File: src/rtl/jk_bank_sequencer_if.sv
// Command channel for jk_bank_sequencer: valid/ready handshake carrying op, data and step count.
interface jk_bank_sequencer_if #(
    parameter int WIDTH = 4,
    parameter int CNT_W = 8
);
    logic             cmd_valid;
    logic             cmd_ready;
    logic [2:0]       cmd_op;
    logic [WIDTH-1:0] cmd_data;
    logic [CNT_W-1:0] cmd_steps;

    modport master (
        output cmd_valid, cmd_op, cmd_data, cmd_steps,
        input  cmd_ready
    );

    modport slave (
        input  cmd_valid, cmd_op, cmd_data, cmd_steps,
        output cmd_ready
    );
endinterface

File: src/rtl/jk_bank_sequencer.sv
// JK bank sequencer: single ops update q one edge after accept, counts take S edges; done pulses after.
// Ready only in IDLE (never queues). Define JK_SEQ_DOWN_EN to build DOWN counting (else op 6 acts as NOP).
module jk_bank_sequencer #(
    parameter int WIDTH = 4,
    parameter int CNT_W = 8
) (
    input  logic               clk,
    input  logic               rst,
    jk_bank_sequencer_if.slave cmd,
    output logic [WIDTH-1:0]   j_out,
    output logic [WIDTH-1:0]   k_out,
    output logic [WIDTH-1:0]   q,
    output logic               busy,
    output logic               done
);
    localparam logic [1:0] S_IDLE  = 2'd0;
    localparam logic [1:0] S_APPLY = 2'd1;
    localparam logic [1:0] S_COUNT = 2'd2;
    localparam logic [1:0] S_DONE  = 2'd3;

    localparam logic [2:0] OP_CLEAR  = 3'd1;
    localparam logic [2:0] OP_SET    = 3'd2;
    localparam logic [2:0] OP_LOAD   = 3'd3;
    localparam logic [2:0] OP_TOGGLE = 3'd4;
    localparam logic [2:0] OP_UP     = 3'd5;
    localparam logic [2:0] OP_DOWN   = 3'd6;

    logic [1:0]       state;
    logic [2:0]       op_r;
    logic [WIDTH-1:0] data_r;
    logic [CNT_W-1:0] steps_r;
    logic             is_apply_op;
    logic             is_count_op;

    // Bit i toggles when all lower bits are 1 (up) or all are 0 (down).
    function automatic logic [WIDTH-1:0] carry_mask(input logic [WIDTH-1:0] bits);
        logic [WIDTH-1:0] m;
        m[0] = 1'b1;
        for (int i = 1; i < WIDTH; i++) begin
            m[i] = m[i-1] & bits[i-1];
        end
        return m;
    endfunction

    always_comb begin
        is_apply_op = (cmd.cmd_op >= OP_CLEAR) && (cmd.cmd_op <= OP_TOGGLE);
`ifdef JK_SEQ_DOWN_EN
        is_count_op = (cmd.cmd_op == OP_UP) || (cmd.cmd_op == OP_DOWN);
`else
        is_count_op = (cmd.cmd_op == OP_UP);
`endif
    end

    always_ff @(posedge clk) begin
        if (rst) begin
            state   <= S_IDLE;
            op_r    <= '0;
            data_r  <= '0;
            steps_r <= '0;
        end else begin
            case (state)
                S_IDLE: begin
                    if (cmd.cmd_valid) begin
                        op_r    <= cmd.cmd_op;
                        data_r  <= cmd.cmd_data;
                        steps_r <= cmd.cmd_steps;
                        if (is_apply_op)
                            state <= S_APPLY;
                        else if (is_count_op && (cmd.cmd_steps != '0))
                            state <= S_COUNT;
                        else
                            state <= S_DONE;
                    end
                end
                S_APPLY: state <= S_DONE;
                S_COUNT: begin
                    steps_r <= steps_r - CNT_W'(1);
                    if (steps_r <= CNT_W'(1))
                        state <= S_DONE;
                end
                default: state <= S_IDLE;
            endcase
        end
    end

    always_comb begin
        j_out = '0;
        k_out = '0;
        if (state == S_APPLY) begin
            case (op_r)
                OP_CLEAR:  k_out = '1;
                OP_SET:    j_out = '1;
                OP_LOAD: begin
                    j_out = data_r;
                    k_out = ~data_r;
                end
                OP_TOGGLE: begin
                    j_out = data_r;
                    k_out = data_r;
                end
                default: ;
            endcase
        end else if (state == S_COUNT) begin
            if (op_r == OP_UP) begin
                j_out = carry_mask(q);
                k_out = carry_mask(q);
            end
`ifdef JK_SEQ_DOWN_EN
            else if (op_r == OP_DOWN) begin
                j_out = carry_mask(~q);
                k_out = carry_mask(~q);
            end
`endif
        end
    end

    always_ff @(posedge clk) begin
        if (rst)
            q <= '0;
        else
            q <= (j_out & ~q) | (~k_out & q);
    end

    assign cmd.cmd_ready = (state == S_IDLE) && !rst;
    assign busy          = (state != S_IDLE);
    assign done          = (state == S_DONE);
endmodule

File: src/flat_wrapper.sv
// flat-port wrapper written by rule: the top's interface ports become plain ports
module jk_bank_sequencer_flat 
#(
    parameter int WIDTH = 4,
    parameter int CNT_W = 8
)
  (clk, rst, j_out, k_out, q, busy, done, cmd_cmd_valid, cmd_cmd_op, cmd_cmd_data, cmd_cmd_steps, cmd_cmd_ready);
  jk_bank_sequencer_if #(.WIDTH(WIDTH), .CNT_W(CNT_W)) cmd_i ();
  input  logic clk;
  input  logic rst;
  output logic [WIDTH-1:0] j_out;
  output logic [WIDTH-1:0] k_out;
  output logic [WIDTH-1:0] q;
  output logic busy;
  output logic done;
  input wire logic [$bits(cmd_i.cmd_valid)-1:0] cmd_cmd_valid;
  input wire logic [$bits(cmd_i.cmd_op)-1:0] cmd_cmd_op;
  input wire logic [$bits(cmd_i.cmd_data)-1:0] cmd_cmd_data;
  input wire logic [$bits(cmd_i.cmd_steps)-1:0] cmd_cmd_steps;
  output wire logic [$bits(cmd_i.cmd_ready)-1:0] cmd_cmd_ready;
  assign cmd_i.cmd_valid = cmd_cmd_valid;
  assign cmd_i.cmd_op = cmd_cmd_op;
  assign cmd_i.cmd_data = cmd_cmd_data;
  assign cmd_i.cmd_steps = cmd_cmd_steps;
  assign cmd_cmd_ready = cmd_i.cmd_ready;
  jk_bank_sequencer #(.WIDTH(WIDTH), .CNT_W(CNT_W)) u_core (.clk(clk), .rst(rst), .cmd(cmd_i), .j_out(j_out), .k_out(k_out), .q(q), .busy(busy), .done(done));
endmodule
File: config.mk
export PLATFORM = asap7
export DESIGN_NAME = jk_bank_sequencer_flat
export DESIGN_NICKNAME = d
export VERILOG_FILES = /design/src/rtl/jk_bank_sequencer_if.sv /design/src/rtl/jk_bank_sequencer.sv /design/src/flat_wrapper.sv
export SDC_FILE = /design/constraint.sdc
export NUM_CORES = 1
export LEC_CHECK = 0
export ABC_AREA = 1
export BUFFER_PORTS_ARGS = -buffer_cell BUFx4_ASAP7_75t_R
export CAP_MARGIN = 10
export CORE_ASPECT_RATIO = 1.4
export CORE_MARGIN = 1.2
export CORE_UTILIZATION = 61
export CORNER = BC
export CTS_CLUSTER_SIZE = 24
export DETAILED_ROUTE_END_ITERATION = 12
export PLACE_DENSITY = 0.93
export SLEW_MARGIN = 15
export SYNTH_ARGS = -nofsm -noshare
export SYNTH_HDL_FRONTEND = slang
export SYNTH_SLANG_ARGS = --single-unit
File: constraint.sdc
# times in ps, capacitances in fF
create_clock -name clk -period 380 [get_ports clk]
set_input_delay 76 -clock clk [delete_from_list [all_inputs] [get_ports clk]]
set_output_delay 76 -clock clk [all_outputs]
set_load 1 [all_outputs]
File: asap7_excerpts/config.mk
# Some lines of asap7/config.mk
# A value set with ?= is a default, which the design's own settings replace.
export DONT_USE_CELLS          = *x1p*_ASAP7* *xp*_ASAP7*
export DONT_USE_CELLS          += SDF* ICG*
export IO_PLACER_H             ?= M4
export IO_PLACER_V             ?= M5
export PLACE_DENSITY ?= 0.60
export MIN_ROUTING_LAYER       ?= M2
export MIN_CLK_ROUTING_LAYER   ?= M4
export MAX_ROUTING_LAYER       ?= M7
File: asap7_excerpts/tech.lef
# Some lines of asap7/lef/asap7_tech_1x_201209.lef
LAYER M2
  TYPE ROUTING ;
  DIRECTION HORIZONTAL ;
  WIDTH 0.018 ;
  PITCH 0.045 0.036 ;
END M2
LAYER M3
  TYPE ROUTING ;
  DIRECTION VERTICAL ;
  PITCH 0.036 ;
  WIDTH 0.018 ;
END M3
LAYER M4
  TYPE ROUTING ;
  DIRECTION HORIZONTAL ;
  PITCH 0.048 ;
  WIDTH 0.024 ;
END M4
LAYER M5
  TYPE ROUTING ;
  DIRECTION VERTICAL ;
  PITCH 0.048 ;
  WIDTH 0.024 ;
END M5
LAYER M6
  TYPE ROUTING ;
  DIRECTION HORIZONTAL ;
  PITCH 0.064 ;
  WIDTH 0.032 ;
END M6
LAYER M7
  TYPE ROUTING ;
  DIRECTION VERTICAL ;
  PITCH 0.064 ;
  WIDTH 0.032 ;
  TYPE ROUTING ;
  DIRECTION VERTICAL ;
END M7
# Some lines of asap7/lef/asap7sc7p5t_28_R_1x_220121a.lef
SITE asap7sc7p5t
  CLASS CORE ;
  SIZE 0.054 BY 0.270 ;
END asap7sc7p5t
File: asap7_excerpts/setRC.tcl
# Some lines of asap7/setRC.tcl
# Resistance in kohm and capacitance in fF, per um of wire. Final timing uses extracted values instead.
set_layer_rc -layer M2 -resistance 4.62311E-02 -capacitance 1.84542E-01
set_layer_rc -layer M3 -resistance 3.63251E-02 -capacitance 1.53955E-01
set_layer_rc -layer M4 -resistance 2.03083E-02 -capacitance 1.89434E-01
set_layer_rc -layer M5 -resistance 1.93005E-02 -capacitance 1.71593E-01
set_layer_rc -layer M6 -resistance 1.18619E-02 -capacitance 1.76146E-01
set_layer_rc -layer M7 -resistance 1.25311E-02 -capacitance 1.47030E-01
set_wire_rc -signal -resistance 3.23151E-02 -capacitance 1.73323E-01
set_wire_rc -clock -resistance 5.13971E-02 -capacitance 1.44549E-01
File: asap7_excerpts/cells.lib
/* Parts of the Liberty data used for synthesis and timing (excerpt, values as in the source).
   Cells: for some kinds of gate, the type with the most instances after synthesis (run 1). It also
   covers part of the worst setup path after layout (run 1). Delay tables are given for some arcs of
   that path, cut to the rows and columns near its slews and loads. Units and nominal conditions,
   the same in each file, are given once. Everything else is left out. */
/* asap7/lib/NLDM/asap7sc7p5t_AO_RVT_FF_nldm_211120.lib.gz */
library (asap7sc7p5t_AO_RVT_FF_nldm_211120) {
  delay_model : table_lookup;
  capacitive_load_unit (1,ff);
  leakage_power_unit : "1pW";
  time_unit : "1ps";
  voltage_unit : "1V";
  nom_temperature : 0;
  nom_voltage : 0.77;
  operating_conditions (PVT_0P77V_0C) {
    process : 1;
    temperature : 0;
    voltage : 0.77;
  }
  lu_table_template (delay_template_7x7_x1) {
    variable_1 : input_net_transition;
    variable_2 : total_output_net_capacitance;
  }
  cell (AO21x1_ASAP7_75t_R) {
    area : 0.08748;
    pin (Y) {
      direction : output;
      function : "(A1 * A2) + (B)";
      timing () {
        related_pin : "A2";
        timing_sense : positive_unate;
        timing_type : combinational;
        cell_fall (delay_template_7x7_x1) {
          index_1 ("20, 40");
          index_2 ("0.72, 1.44, 2.88");
          values ( \
            "17.4909, 19.6835, 23.4778", \
            "21.1703, 23.4258, 27.2584" \
          );
        }
      }
    }
    pin (A1) {
      direction : input;
      capacitance : 0.620008;
    }
    pin (A2) {
      direction : input;
      capacitance : 0.634173;
    }
    pin (B) {
      direction : input;
      capacitance : 0.634463;
    }
  }
  cell (AOI21x1_ASAP7_75t_R) {
    area : 0.11664;
    leakage_power () {
      value : 80.7926;
    }
    pin (Y) {
      direction : output;
      function : "(!A1 * !B) + (!A2 * !B)";
    }
    pin (A1) {
      direction : input;
      capacitance : 1.23979;
    }
    pin (A2) {
      direction : input;
      capacitance : 1.08977;
    }
    pin (B) {
      direction : input;
      capacitance : 1.24162;
    }
  }
}
/* asap7/lib/NLDM/asap7sc7p5t_INVBUF_RVT_FF_nldm_220122.lib.gz */
library (asap7sc7p5t_INVBUF_RVT_FF_nldm_211120) {
  lu_table_template (delay_template_7x7_x1) {
    variable_1 : input_net_transition;
    variable_2 : total_output_net_capacitance;
  }
  cell (BUFx4_ASAP7_75t_R) {
    area : 0.10206;
    pin (Y) {
      direction : output;
      function : "A";
      timing () {
        related_pin : "A";
        timing_sense : positive_unate;
        timing_type : combinational;
        cell_fall (delay_template_7x7_x1) {
          index_1 ("5, 10");
          index_2 ("2.88, 5.76");
          values ( \
            "18.9473, 21.5124", \
            "20.4529, 23.065" \
          );
        }
      }
    }
    pin (A) {
      direction : input;
      capacitance : 0.581966;
    }
  }
  cell (INVx1_ASAP7_75t_R) {
    area : 0.04374;
    leakage_power () {
      value : 32.6162;
    }
    pin (Y) {
      direction : output;
      function : "!A";
      timing () {
        related_pin : "A";
        timing_sense : negative_unate;
        timing_type : combinational;
        cell_fall (delay_template_7x7_x1) {
          index_1 ("40, 80, 160");
          index_2 ("1.44, 2.88");
          values ( \
            "13.0167, 18.6943", \
            "16.525, 24.021", \
            "20.6049, 30.6629" \
          );
        }
      }
    }
    pin (A) {
      direction : input;
      capacitance : 0.683716;
    }
  }
}
/* asap7/lib/NLDM/asap7sc7p5t_OA_RVT_FF_nldm_211120.lib.gz */
library (asap7sc7p5t_OA_RVT_FF_nldm_211120) {
  cell (OAI21x1_ASAP7_75t_R) {
    area : 0.11664;
    leakage_power () {
      value : 91.5746;
    }
    pin (Y) {
      direction : output;
      function : "(!A1 * !A2) + (!B)";
    }
    pin (A1) {
      direction : input;
      capacitance : 1.23921;
    }
    pin (A2) {
      direction : input;
      capacitance : 1.07892;
    }
    pin (B) {
      direction : input;
      capacitance : 1.37889;
    }
  }
}
/* asap7/lib/NLDM/asap7sc7p5t_SIMPLE_RVT_FF_nldm_211120.lib.gz */
library (asap7sc7p5t_SIMPLE_RVT_FF_nldm_250407) {
  lu_table_template (delay_template_7x7) {
    variable_1 : input_net_transition;
    variable_2 : total_output_net_capacitance;
  }
  cell (NAND2x1_ASAP7_75t_R) {
    area : 0.08748;
    cell_leakage_power : 73.0228;
    leakage_power () {
      value : 73.0228;
    }
    pin (Y) {
      direction : output;
      function : "(!A) + (!B)";
    }
    pin (A) {
      direction : input;
      capacitance : 1.07898;
    }
    pin (B) {
      direction : input;
      capacitance : 1.08055;
    }
  }
  cell (NOR2x2_ASAP7_75t_R) {
    area : 0.1458;
    pin (Y) {
      direction : output;
      function : "(!A * !B)";
      timing () {
        related_pin : "B";
        timing_sense : negative_unate;
        timing_type : combinational;
        cell_fall (delay_template_7x7) {
          index_1 ("10, 20");
          index_2 ("11.52, 23.04");
          values ( \
            "19.545, 33.0224", \
            "22.679, 36.2024" \
          );
        }
      }
    }
    pin (A) {
      direction : input;
      capacitance : 2.10831;
    }
    pin (B) {
      direction : input;
      capacitance : 2.22658;
    }
  }
}
/* asap7/lib/NLDM/asap7sc7p5t_SEQ_RVT_FF_nldm_220123.lib */
library (asap7sc7p5t_SEQ_RVT_FF_nldm_220123) {
  lu_table_template (delay_template_7x7) {
    variable_1 : input_net_transition;
    variable_2 : total_output_net_capacitance;
  }
  cell (DFFHQNx1_ASAP7_75t_R) {
    area : 0.2916;
    leakage_power () {
      value : 150.698;
    }
    pin (QN) {
      direction : output;
      function : "IQN";
      timing () {
        related_pin : "CLK";
        timing_sense : non_unate;
        timing_type : rising_edge;
        cell_fall (delay_template_7x7) {
          index_1 ("10, 20, 40");
          index_2 ("5.76, 11.52");
          values ( \
            "51.954, 66.7169", \
            "54.6668, 69.46", \
            "58.5865, 73.3693" \
          );
        }
      }
    }
    pin (CLK) {
      direction : input;
      capacitance : 0.52201;
    }
    pin (D) {
      direction : input;
      capacitance : 0.62135;
    }
    ff (IQN,IQNN) {
      clocked_on : "CLK";
      next_state : "!D";
    }
  }
}
Word-level counts from Yosys, hierarchy flattened
Cells that the tools add are included.
- flip-flop bits (word level): 21
- bits in latches: 0
- memory bits (writable): 0
- bits in read-only memories: 0
- memories kept: 0
- add/sub/neg operators: 1
- multipliers: 0
- div/mod/pow operators: 0
- magnitude comparators: 3
- eq/ne operators: 11
- shift-type cells: 0
- multiplexer cells: 13
- bitwise operators: 8
- reductions and logical operators: 12
- operators with widths (kind ; count):
    $mux W4 ; 4
    $pmux W8 S2 ; 1
    $not A4 Y4 ; 3
    $pmux W4 S3 ; 1
    $eq A3 B3 Y1 const B ; 3
    $and A4 B4 Y4 ; 2
    $le A8 B1 Y1 const B ; 1
    $mux W8 ; 1
    $pmux W4 S2 ; 1
    $reduce_bool A8 Y1 ; 1
    $sub A8 B1 Y8 const B ; 1
    $eq A3 B2 Y1 const B ; 2
    $mux W2 ; 3
    $pmux W2 S3 ; 1
    $reduce_and A2 Y1 ; 3
    $eq A2 B2 Y1 const B ; 2
    $or A4 B4 Y4 ; 1
    $reduce_bool A2 Y1 ; 2
    $eq A3 B1 Y1 const B ; 1
    $ge A3 B1 Y1 const B ; 1
    $le A3 B3 Y1 const B ; 1
    $logic_and A1 B1 Y1 ; 3
    $and A1 B1 Y1 ; 2
    $eq A2 B1 Y1 const B ; 1
    6 further kinds ; 6

Depth between registers and ports, before layout
Gate-level depths: netlist (run 1).
- word-level depth: 8
- depth in mapped cells: 8

Worst setup path after synthesis (run 1)
OpenSTA, ideal clock, no wires.
- kind: input -> output
- start: in rst
- end: out cmd_cmd_ready
- arrival: 162.8 ps
- data required time: 304.0 ps
- slack: 141.2 ps
- stages: 4
- cells stage by stage: BUFx2 > INVx1 > BUFx2 > AND3x1
- longest elaborated chain between the ends: 2
- RTL lines (element ; RTL line ; text):
    from (decl) ; flat_wrapper.sv:10 ; input logic rst;
    $logic_not A1 Y1 ; jk_bank_sequencer.sv:124 ; assign cmd.cmd_ready = (state == S_IDLE) && !rst;
    $logic_and A1 B1 Y1 ; jk_bank_sequencer.sv:124 ;
    to (decl) ; flat_wrapper.sv:20 ; output wire logic [$bits(cmd_i.cmd_ready)-1:0] cmd_cmd_ready;
No other way between the ends.

Final worst setup path (run 1)
- start: reg u_core.state[0]
- end: out j_out[3]
- longest elaborated chain between the ends: 3
- elaborated cells between the ends (all ways): 4
- those cells by class: eq/ne: 2; mux: 2
- RTL lines (element ; RTL line ; text):
    from (decl) ; jk_bank_sequencer.sv:28 ; logic [1:0] state;
    from (signal assigned) ; jk_bank_sequencer.sv:56 ; state <= S_IDLE;
    from (signal assigned) ; jk_bank_sequencer.sv:68 ; state <= S_APPLY;
    from (signal assigned) ; jk_bank_sequencer.sv:70 ; state <= S_COUNT;
    $eq A2 B2 Y1 ; jk_bank_sequencer.sv:103 ; end else if (state == S_COUNT) begin
    $mux W4 ; jk_bank_sequencer.sv:103 ;
    $mux W4 * ; jk_bank_sequencer.sv:89 ; if (state == S_APPLY) begin
    to (decl) ; flat_wrapper.sv:11 ; output logic [WIDTH-1:0] j_out;
Mark *: on every way between the ends. The rest lies on a longest branch, timed or not.

Cells and area after synthesis (run 1), for the excerpt's cell types
- cells by type (cell ; count ; area of all instances (µm²)):
    INVx1 ; 29 ; 1.268
    DFFHQNx1 ; 21 ; 6.124
    OAI21x1 ; 21 ; 2.449
    NAND2x1 ; 18 ; 1.575
    AOI21x1 ; 16 ; 1.866
    AO21x1 ; 10 ; 0.875
    NOR2x2 ; 2 ; 0.292
    types not in the excerpt (23) ; 85 ; 9.681
    all cells ; 202 ; 24.130

Cell delays on the worst setup path of the routed design (run 1)
With extracted wires. A load is pins plus wire; the timer also models wire resistance, so a delay can differ from the table's value at that load.
- kind: register -> output
- launch clock arrival: 33.5 ps
- arcs (cell ; timing arc ; transitions ; input wire delay (ps) ; input transition (ps) ; load capacitance (fF) ; arc delay (ps)):
    DFFHQNx1 ; CLK->QN ; rise->fall ; 0.0 ; 24.3 ; 7.85 ; 60.7
    INVx2 ; A->Y ; fall->rise ; 0.4 ; 50.0 ; 2.28 ; 14.4
    NOR2x2 ; B->Y ; rise->fall ; 0.2 ; 17.8 ; 19.86 ; 30.0
    NAND3x1 ; B->Y ; fall->rise ; 3.7 ; 65.9 ; 4.47 ; 38.0
    INVx1 ; A->Y ; rise->fall ; 0.2 ; 45.0 ; 2.17 ; 16.3
    AO21x1 ; A2->Y ; fall->fall ; 0.2 ; 21.3 ; 0.63 ; 17.4
    BUFx4 ; A->Y ; fall->fall ; 0.0 ; 7.1 ; 1.18 ; 18.0
- arrival: 233.1 ps
- data required time: 304.0 ps
- slack: 70.9 ps

==> metrics.yaml, run 1 <==
placement:
  pre_cts_ws_ps: 112
  io_buffers: 32
  dp_hpwl_um: 361
  place.gp.congestion: 0.494
yosys:
  syn_inst: 202
  yosys-top-cells-count: "29 x INVx1, 21 x DFFHQNx1, 21 x OAI21x1"
  synth_top_area_share_pct: 25.4
  synthFlopType: "DFFHQNx1"
  syn_area_um2: 24.1
  synth.distinct_cells: 30
  synth_area_leader_cell: "DFFHQNx1"
  synth_nets: 220
  ys_warn_count: 1
  syn_area_per_cell_um2: 0.119
  ys_ff_latch: 21
  yosys-top-cells-area: "DFFHQNx1 25%, OAI21x1 10%, AOI21x1 7.7%, NAND3x1 6.6%, NAND2x1 6.5%"
  ys_seq_area_share_pct: 25.4
  synthArstFlopShare_pct: 0
  synth_most_common_cell: "INVx1"
sta:
  slew_violations: 0
  hold_viol_final: 0
  period_needed_ps: 309
  hold_slack_ps: 41.7
  setup_violations: 0
  slew_headroom_pct: 78.0
  finalWorstSetupSlack_ps: 70.9
  rsz0062_at_grt: "no"
  fin_tns_setup_ps: 0
  period_share_pct: 81.4
  worst_slew_pin_slew_ps: 70.5
  fmax_ghz: 3.23
  skew_ps: 3.67
hold_path:
  hold_class: "flip-flop to flip-flop"
clock_tree:
  cts-buffers-inserted: 3
  cts-hold-fix-buffers: 0
  insertion_delay_ps: 35
  htreeDepth: 1
  cts_tree: "done"
  clock_path_buffers: 2
  clkSinkCount: 21
  clockRootBuffer: "BUFx2"
  cts_setup_buffers: 0
  post_cts_resized: 0
  path_clk_slew_ps: 28
critical_path:
  rrSetupSlack_ps: 192
  crit_start: "u_core.state[0]"
  crit_type: "flip-flop to primary output"
  path_max_fanout: 18
  worstSetupStartpointType: "flip-flop"
  worstPathArrival_ps: 233
  rr_startpoint: "u_core.state[0]"
  worst-endpoint-required_ps: 304
  endpoint: "j_out[3]"
  reg2reg_to: "u_core.q[1]"
  critPathCaptureType: "primary output"
  worst-r2r-cell-count: 7
global_route:
  grt_max_degree: 19
  track_usage_pct: 7.04
  grt_overflow: 0
  grt_pass1_wl_um: 714
  grt_pass1_vias: 1696
floorplanning:
  fp.dieW_um: 7.72
  fp-row-count: 27
  core_um2: 38.2
  initial_core_util_pct: 63.2
  die_h_um: 9.84
  die_area_um2: 75.9
  io_pins: 33
power_and_ir_drop:
  p_per_area_mw_per_mm2: 10600
  p_leak_nw: 16.8
  vdd_ir_drop_max_mv: 3.97
detailed_routing:
  wl_per_cell_um: 1.46
  drt-pass1-iter-count: 3
  via_per_inst: 6.04
  drc: 0
  vias: 1721
  drt_iter0_markers: 8
  drtAntennaViolNets: 0
  wirelength_um: 416
run_status:
  status: "finished clean"
flow_run:
  cap_violations: 0
layout:
  drive_gt1_share_pct: 31.6
  antennaDiodeCount: 0
  syn_to_final_growth_pct: 18.1
  fillers: 206
  finalNetCount: 250
  fin_util_pct: 74.6
power breakdown:
part / internal (mW) / switching, mW
combinational: 0.0582 / 0.0815
sequential: 0.103 / 0.0198
clock: 0.0141 / 0.0256
total: 0.176 / 0.127
critical path, stage by stage (launching register included):
cell,delay (ps)
DFFHQNx1,61
INVx2,14
NOR2x2,30
NAND3x1,38
INVx1,16
AO21x1,17
BUFx4,18
flip-flops by register name, indices dropped and copies added, names as in the netlist:
| register | cells |
|---|---|
| u_core.data_r | 4 |
| u_core.op_r | 3 |
| u_core.q | 4 |
| u_core.state | 2 |
| u_core.steps_r | 8 |
logic make-up after synthesis:
kind of cell / synth area share (%)
buf+inv: 11.0
compound gates: 31.9
simple gates: 31.1
xor+xnor: 0.665
flops: 25.4
metrics by stage:
stage / area, µm² / total power, mW / cells
after detailed placement: 28.2 / 0.266 / 281
final: 28.5 / 0.303 / 285
after global routing: 28.5 / 0.313 / 285
after CTS: 28.5 / 0.303 / 285
after floorplan: 24.1 / 0.246 / 202
after global placement: 28.2 / 0.265 / 281
layer usage:
metal	track usage (%)	share of wire (%)	up-vias	wire length, µm
M7	0	0	-	0
M2	12.6	31	903	131
M4	2.03	7.9	19	33
M6	0	0	0	0
M5	2.65	4.6	0	19
M1	-	-	731	-
M3	16.3	56	68	232
layout make-up:
type | count | area (µm²) | share of cell area (%)
flip-flops and latches | 21 | 6.12 | 21.5
inverters | 39 | 1.88 | 6.60
multi-input cells | 135 | 15.4 | 53.9
well taps | 54 | 1.57 | 5.53
repair buffers | 32 | 3.27 | 11.5
clock buffers | 4 | 0.292 | 1.02
cell usage in the layout (no fill, tap or decap):
| master | count |
|---|---|
| AO21x1 | 10 |
| DFFHQNx1 | 21 |
| INVx3 | 2 |
| AND4x1 | 1 |
| AND3x1 | 4 |
| NOR2x1 | 12 |
| XOR2x2 | 1 |
| OA211x2 | 9 |
| BUFx2 | 4 |
| AND3x2 | 1 |
| NOR3x1 | 7 |
| OR3x2 | 1 |
| AND2x4 | 1 |
| OAI21x1 | 21 |
| OR4x1 | 4 |
| INVx1 | 29 |
| INVx2 | 8 |
| NOR2x2 | 2 |
| NAND2x1 | 18 |
| AOI211x1 | 4 |
| OAI22x1 | 1 |
| AOI21x1 | 16 |
| OR2x2 | 1 |
| NAND3x1 | 10 |
| OA21x2 | 5 |
| NAND2x2 | 2 |
| BUFx4 | 32 |
| AND2x2 | 3 |
| AO21x2 | 1 |
how the worst min path moves through the flow:
stage | startpoint | end | slack (ps) | cells after the start
2_1_floorplan | u_core.q[3] | u_core.q[3] | 39 | 2
3_3_place_gp | u_core.q[3] | u_core.q[3] | 40 | 2
3_5_place_dp | u_core.q[3] | u_core.q[3] | 41 | 2
4_1_cts | u_core.q[3] | u_core.q[3] | 42 | 2
5_1_grt | u_core.q[3] | u_core.q[3] | 43 | 2
6_report | u_core.q[3] | u_core.q[3] | 42 | 2
No activity file was read; power rests on OpenSTA's default activity.
==> run 2: changes to the inputs <==
--- a/config.mk
+++ b/config.mk
@@ -5,16 +5,16 @@
 export SDC_FILE = /design/constraint.sdc
 export NUM_CORES = 1
 export LEC_CHECK = 0
-export ABC_AREA = 1
+export ABC_AREA = 0
 export BUFFER_PORTS_ARGS = -buffer_cell BUFx4_ASAP7_75t_R
 export CAP_MARGIN = 10
 export CORE_ASPECT_RATIO = 1.4
 export CORE_MARGIN = 1.2
-export CORE_UTILIZATION = 61
+export CORE_UTILIZATION = 50
 export CORNER = BC
 export CTS_CLUSTER_SIZE = 24
 export DETAILED_ROUTE_END_ITERATION = 12
-export PLACE_DENSITY = 0.93
+export PLACE_DENSITY = 0.83
 export SLEW_MARGIN = 15
 export SYNTH_ARGS = -nofsm -noshare
 export SYNTH_HDL_FRONTEND = slang
==> constraint.sdc (replaced) <==
# times in ps, capacitances in fF
create_clock -name clk -period 270 [get_ports clk]
set_input_delay 54 -clock clk [delete_from_list [all_inputs] [get_ports clk]]
set_output_delay 54 -clock clk [all_outputs]
set_load 1 [all_outputs]
==> run 2 against run 1 <==
Effect of this change:
- power up 46%
- critical path depth is 1 lower
- sequential cell count did not move
- register-to-register slack worse by 110 ps
- cell count down 4.9%
- routed wire length up 9.6%
- worst hold slack worse by 5.3 ps
- critical endpoint unchanged
- largest power group unchanged
==> metrics.yaml, run 2 <==
flow_run:
  cap_violations: 0  # unchanged
floorplanning:
  die_h_um: 10.3  # +4.8%
  core_um2: 42.0  # +10%
  io_pins: 33  # unchanged
  initial_core_util_pct: 53.3  # -9.9 points
  die_area_um2: 83.1  # +9.5%
  fp-row-count: 28  # +3.7%
  fp.dieW_um: 8.06  # +4.4%
clock_tree:
  cts-buffers-inserted: 3  # unchanged
  insertion_delay_ps: 36  # about the same
  cts-hold-fix-buffers: 0  # unchanged
  cts_tree: "done"
  htreeDepth: 1  # unchanged
  clockRootBuffer: "BUFx2"
  clock_path_buffers: 2  # unchanged
  clkSinkCount: 21  # unchanged
  path_clk_slew_ps: 28  # about the same
global_route:
  grt_overflow: 0  # unchanged
  grt_pass1_vias: 1705  # +0.53%
  grt_pass1_wl_um: 768  # +7.6%
  track_usage_pct: 6.74  # -0.30 points
  grt-busiest-layer: "M2"
  grt_max_degree: 17  # -2
  use_m3_pct: 13.4  # -2.9 points
  grt_util_m2_pct: 15.1  # +2.5 points
  grt_use_m4_pct: 1.79  # -0.24 points
detailed_routing:
  wl_per_cell_um: 1.68  # +15%
  via_per_inst: 6.91  # +14%
  drt_iter0_markers: 40  # +32
  vias: 1872  # +8.8%
  drt-pass1-iter-count: 2  # -1
  drtAntennaViolNets: 0  # unchanged
  drc: 0  # unchanged
  wirelength_um: 456  # +9.6%
critical_path:
  crit_type: "flip-flop to primary output"
  worst-r2r-cell-count: 5  # -2
  worstPathArrival_ps: 207  # -26 ps
  critPathCaptureType: "primary output"
  worst-endpoint-required_ps: 216  # -88 ps
  path_max_fanout: 11  # -7
  worstSetupStartpointType: "flip-flop"
yosys:
  yosys-top-cells-area: "DFFHQNx1 27%, OA211x2 10%, NAND2x1 6.6%, OA21x2 6.4%, AND4x1 4.1%"
  ys_ff_latch: 21  # unchanged
  synth_top_area_share_pct: 27.3  # +2.0 points
  synth_nets: 203  # -7.7%
  ys_seq_area_share_pct: 27.3  # +2.0 points
  synth.distinct_cells: 35  # +17%
  synthFlopType: "DFFHQNx1"
  synth_most_common_cell: "DFFHQNx1"
  syn_inst: 185  # -8.4%
  syn_area_per_cell_um2: 0.121  # +1.3%
  syn_area_um2: 22.4  # -7.2%
  synth_area_leader_cell: "DFFHQNx1"
  synthArstFlopShare_pct: 0  # unchanged
  yosys-top-cells-count: "21 x DFFHQNx1, 20 x OA211x2, 17 x INVx1, 17 x NAND2x1, 14 x OA21x2"
  ys_warn_count: 1  # unchanged
sta:
  hold_slack_ps: 36.4  # -5.29 ps
  rsz0062_at_grt: "no"
  slew_headroom_pct: 79.7  # +1.7 points
  worst_slew_pin_slew_ps: 65.0  # -5.49 ps
  slew_violations: 0  # unchanged
  hold_viol_final: 0  # unchanged
  period_needed_ps: 261
  fmax_ghz: 3.84
  period_share_pct: 96.6
  finalWorstSetupSlack_ps: 9.31  # -61.6 ps
  setup_violations: 0  # unchanged
  skew_ps: 2.99  # -0.681 ps
  fin_tns_setup_ps: 0  # unchanged
layout:
  syn_to_final_growth_pct: 21.0
  finalNetCount: 234  # -6.4%
  largest_reg_flops: 8  # unchanged
  final_common_cell: "BUFx4"
  design_area_um2: 27.1  # -4.9%
  final_cell_mix: "32 x BUFx4, 20 x OA211x2, 19 x DFFHQNx1"
  largest-register: "u_core.steps_r"
  finalNonFillerCells: 271  # -4.9%
  top_regs: "u_core.steps_r x8, u_core.data_r x4, u_core.q x4"
  antennaDiodeCount: 0  # unchanged
  fillers: 259  # +26%
  drive_gt1_share_pct: 45.1  # +14 points
  fin_util_pct: 64.5  # -10 points
run_status:
  status: "finished clean"
power_and_ir_drop:
  vdd_ir_drop_max_mv: 9.28  # +130%
  p_total_mw: 0.442  # +46%
  p_per_area_mw_per_mm2: 16300  # +54%
  p_leak_nw: 17.2  # +2.1%
placement:
  place.gp.congestion: 0.491  # -0.65%
  dp_hpwl_um: 353  # -2.5%
  place_area_um2: 26.4  # -6.2%
  dp.cells: 265  # -5.7%
  io_buffers: 32  # unchanged
  pre_cts_ws_ps: 45.5  # -67.0 ps
hold_path:
  hold_class: "input pin to flip-flop"
  hold_depth: 2  # unchanged
## run 2: cell count changes after synthesis, moves of 5 or more
cell / before / now
OAI21x1: 21 / 6
AOI21x1: 16 / 4
INVx1: 29 / 17
OA211x2: 9 / 20
OA21x2: 5 / 14
AND4x1: 1 / 9
NAND3x1: 10 / 2
INVx2: 8 / 2
NOR2x1: 12 / 6
AND3x1: 4 / 9
NOR3x1: 7 / 2
## run 2: worst paths after layout
| check | slack, ps | startpoint | endpoint |
|---|---|---|---|
| min reg2reg | 49 | u_core.steps_r[2] | u_core.steps_r[2] |
| max reg2reg | 78 | u_core.state[0] | u_core.steps_r[6] |
| max | 9 | u_core.op_r[0] | j_out[3] |
| min | 36 | rst | u_core.steps_r[2] |
## run 2: area by class of cell
type	count	area, µm²	share of cell area (%)
inverters	20	0.933	3.44
multi-input cells	133	14.2	52.5
clock buffers	4	0.452	1.67
well taps	56	1.63	6.02
repair buffers	37	3.70	13.7
flip-flops and latches	21	6.15	22.7
## run 2: cells by family (layout without fill, tap and decap cells)
group | after synthesis | in the layout | share of synthesized area, %
and+or+nand+nor | 72 | 72 | 32.2
DFF | 21 | 21 | 27.3
xor gates and xnor gates | 1 | 1 | 0.716
buffers and inverters | 31 | 61 | 9.11
AOI/OAI and AO/OA | 60 | 60 | 30.6
## run 2: per-layer routing
metal | routed length [µm] | part of all wire, %
M7 | 0 | 0
M5 | 18 | 3.9
M3 | 228 | 50
M2 | 160 | 35
M6 | 0 | 0
M4 | 47 | 10
## run 2: timing repair
item                                    in CTS  in global routing
gates resized for setup                      0                  2
setup buffers                                0                  2
endpoints found under the setup margin       0                  4
endpoints found under the hold margin        0                  0
## run 2: critical path: stages (launching register included)
cell	delay, ps
DFFHQNx2	64
NOR2x1	14
AND5x2	38
AND3x1	22
OR2x2	15
BUFx4	17
## run 2: power by group
group	switching, mW	internal [mW]	leakage, nW
clock	0.0388	0.0403	0.359
sequential	0.0300	0.146	3.48
combinational	0.0907	0.0961	13.4
total	0.159	0.283	17.2
==> run 3: changes to the inputs <==
--- a/config.mk
+++ b/config.mk
@@ -5,16 +5,16 @@
 export SDC_FILE = /design/constraint.sdc
 export NUM_CORES = 1
 export LEC_CHECK = 0
-export ABC_AREA = 0
+export ABC_AREA = 1
 export BUFFER_PORTS_ARGS = -buffer_cell BUFx4_ASAP7_75t_R
 export CAP_MARGIN = 10
 export CORE_ASPECT_RATIO = 1.4
 export CORE_MARGIN = 1.2
-export CORE_UTILIZATION = 50
+export CORE_UTILIZATION = 51
 export CORNER = BC
 export CTS_CLUSTER_SIZE = 24
 export DETAILED_ROUTE_END_ITERATION = 12
-export PLACE_DENSITY = 0.83
+export PLACE_DENSITY = 0.75
 export SLEW_MARGIN = 15
 export SYNTH_ARGS = -nofsm -noshare
 export SYNTH_HDL_FRONTEND = slang
==> run 3 against run 2 <==
Effect of this change:
- first-iteration DRC count down 43%
- worst setup slack worse by 1.7 ps
- global-route usage decreased by 0.27 points
- critical path depth up 1
- count of clock-buffer cells in the layout unchanged
- combinational power grew 12%
- via count fell by 5.7%
- die area grew 4.1%
- clock power hardly changed
- power is 3.7% higher
- sequential share of layout area fell by 1.8 points
==> metrics.yaml, run 3 (same netlist as run 1, synthesis figures left out) <==
run_status:
  status: "finished clean"
critical_path:
  worst-r2r-cell-count: 8  # +3
  worstPathArrival_ps: 208  # +2 ps
  critPathCaptureType: "primary output"
  critPathSlowestCell: "DFFHQNx1"
  worst-endpoint-required_ps: 216  # about the same
  crit_type: "flip-flop to primary output"
  path_cells: "BUFx3 -> NOR3x1 -> NAND3x1 -> INVx1 -> AO21x1 -> BUFx4"
  path_max_fanout: 7  # -4
  worstSetupStartpointType: "flip-flop"
  slowest_delay_ps: 49  # -15 ps
placement:
  io_buffers: 32  # unchanged
  dp_hpwl_um: 374  # +6.1%
  dp.cells: 288  # +8.7%
  place_area_um2: 28.6  # +8.0%
  place.gp.congestion: 0.484  # -1.6%
detailed_routing:
  drt_iter0_markers: 23  # -43%
  wl_per_cell_um: 1.49  # -11%
  drc: 0  # unchanged
  drt-pass1-iter-count: 2  # unchanged
  via_per_inst: 5.94  # -14%
  m2_length_um: 151  # -5.6%
  m4_length_um: 26  # -45%
  wl_m3_um: 247  # +8.3%
  wirelength_um: 444  # -2.6%
  drtAntennaViolNets: 0  # unchanged
  vias: 1765  # -5.7%
layout:
  largest_reg_flops: 8  # unchanged
  fin_util_pct: 66.1  # +1.7 points
  final_cell_mix: "32 x BUFx4, 29 x INVx1, 21 x OAI21x1"
  finalNetCount: 258  # +10%
  syn_to_final_growth_pct: 22.8
  drive_gt1_share_pct: 36.0  # -9.1 points
  final_common_cell: "BUFx4"
  design_area_um2: 29.6  # +9.4%
  antennaDiodeCount: 0  # unchanged
  top_regs: "u_core.steps_r x8, u_core.data_r x4, u_core.q x4"
  finalNonFillerCells: 297  # +9.6%
  largest-register: "u_core.steps_r"
clock_tree:
  cts-hold-fix-buffers: 0  # unchanged
  clkSinkCount: 21  # unchanged
  path_clk_slew_ps: 30  # +2 ps
  cts-buffers-inserted: 3  # unchanged
  clock_path_buffers: 2  # unchanged
  htreeDepth: 1  # unchanged
  cts_tree: "done"
  clockRootBuffer: "BUFx2"
  insertion_delay_ps: 37  # about the same
flow_run:
  cap_violations: 0  # unchanged
sta:
  worst_slew_pin_slew_ps: 67.9  # +2.86 ps
  fin_tns_setup_ps: 0  # unchanged
  skew_ps: 4.24  # +1.26 ps
  fmax_ghz: 3.81  # -0.64%
  slew_violations: 0  # unchanged
  period_needed_ps: 262  # +1.69 ps
  hold_viol_final: 0  # unchanged
  setup_violations: 0  # unchanged
  rsz0062_at_grt: "no"
  period_share_pct: 97.2  # +0.63 points
  slew_headroom_pct: 78.8  # -0.89 points
floorplanning:
  core_um2: 44.8  # +6.6%
  die_h_um: 10.5  # +2.1%
  initial_core_util_pct: 53.8  # +0.58 points
  fp-row-count: 29  # +3.6%
  die_area_um2: 86.5  # +4.1%
  fp.dieW_um: 8.21  # +1.9%
  io_pins: 33  # unchanged
global_route:
  grt_max_degree: 16  # -1
  grt_pass1_vias: 1744  # +2.3%
  grt_overflow: 0  # unchanged
  grt_pass1_wl_um: 726  # -5.5%
  track_usage_pct: 6.48  # -0.27 points
hold_path:
  hold_depth: 2  # unchanged
  hold_class: "input pin to flip-flop"
power_and_ir_drop:
  vdd_ir_drop_max_mv: 8.60  # -7.3%
  p_leak_nw: 18.2  # +6.0%
  p_per_area_mw_per_mm2: 15500  # -5.2%
  p_total_mw: 0.458  # +3.7%
-- run 3: cell types whose count changed in the layout (fill, tap and decap cells not counted), sizes merged, moves of 4 or more --
cell	change
AND5	-5
INV	+19
AND3	-4
OAI21	+15
NOR2	+8
OA21	-9
NAND3	+8
AND4	-8
NOR3	+5
AOI21	+12
OA211	-11
-- run 3: area by class of cell --
cell class,instances,area (µm²)
Multi-Input combinational cell,135,15.4
Fill cell,254,15.2
Sequential cell,21,6.18
Timing Repair Buffer,40,4.02
Inverter,39,1.88
Tap cell,58,1.69
Clock buffer,4,0.452
-- run 3: per-layer routing --
| layer | global-route usage [%] | vias up | share of wire (%) |
|---|---|---|---|
| M6 | 0 | 0 | 0 |
| M7 | 0 | - | 0 |
| M1 | - | 747 | - |
| M5 | 2.38 | 0 | 4.1 |
| M4 | 1.57 | 19 | 5.9 |
| M3 | 15.4 | 68 | 56 |
| M2 | 11.7 | 931 | 34 |
-- run 3: metrics by stage --
stage          setup WS (ps)  hold slack, ps
2_1_floorplan           64.4            39.2
3_3_place_gp            36.7            42.6
3_5_place_dp            35.8            41.7
4_1_cts                 2.33            32.9
5_1_grt                0.243            33.0
6_report                7.62            32.6
-- run 3: critical path, delay by kind of cell (launching register included) --
kind / cells / cell delay (ps)
flops: 1 / 49
compound gates: 1 / 17
buf+inv: 3 / 56
simple gates: 2 / 51
-- run 3: worst paths after layout --
kind                             to  slack, ps            start
hold reg to reg         u_core.q[3]         42      u_core.q[3]
setup reg to reg  u_core.steps_r[4]         80  u_core.state[0]
hold / removal          u_core.q[1]         33              rst
setup / recovery           j_out[3]          8   u_core.op_r[0]
-- run 3: repair_timing --
action	CTS	global route
setup buffers	0	5
setup endpoints to repair	4	5
resized for setup	3	2
pin swaps	0	1
-- run 3: power by group --
group | internal, mW | total (mW) | switching (mW)
clock network | 0.0402 | 0.0790 | 0.0388
registers | 0.147 | 0.171 | 0.0236
logic | 0.0877 | 0.209 | 0.121
total | 0.275 | 0.458 | 0.184
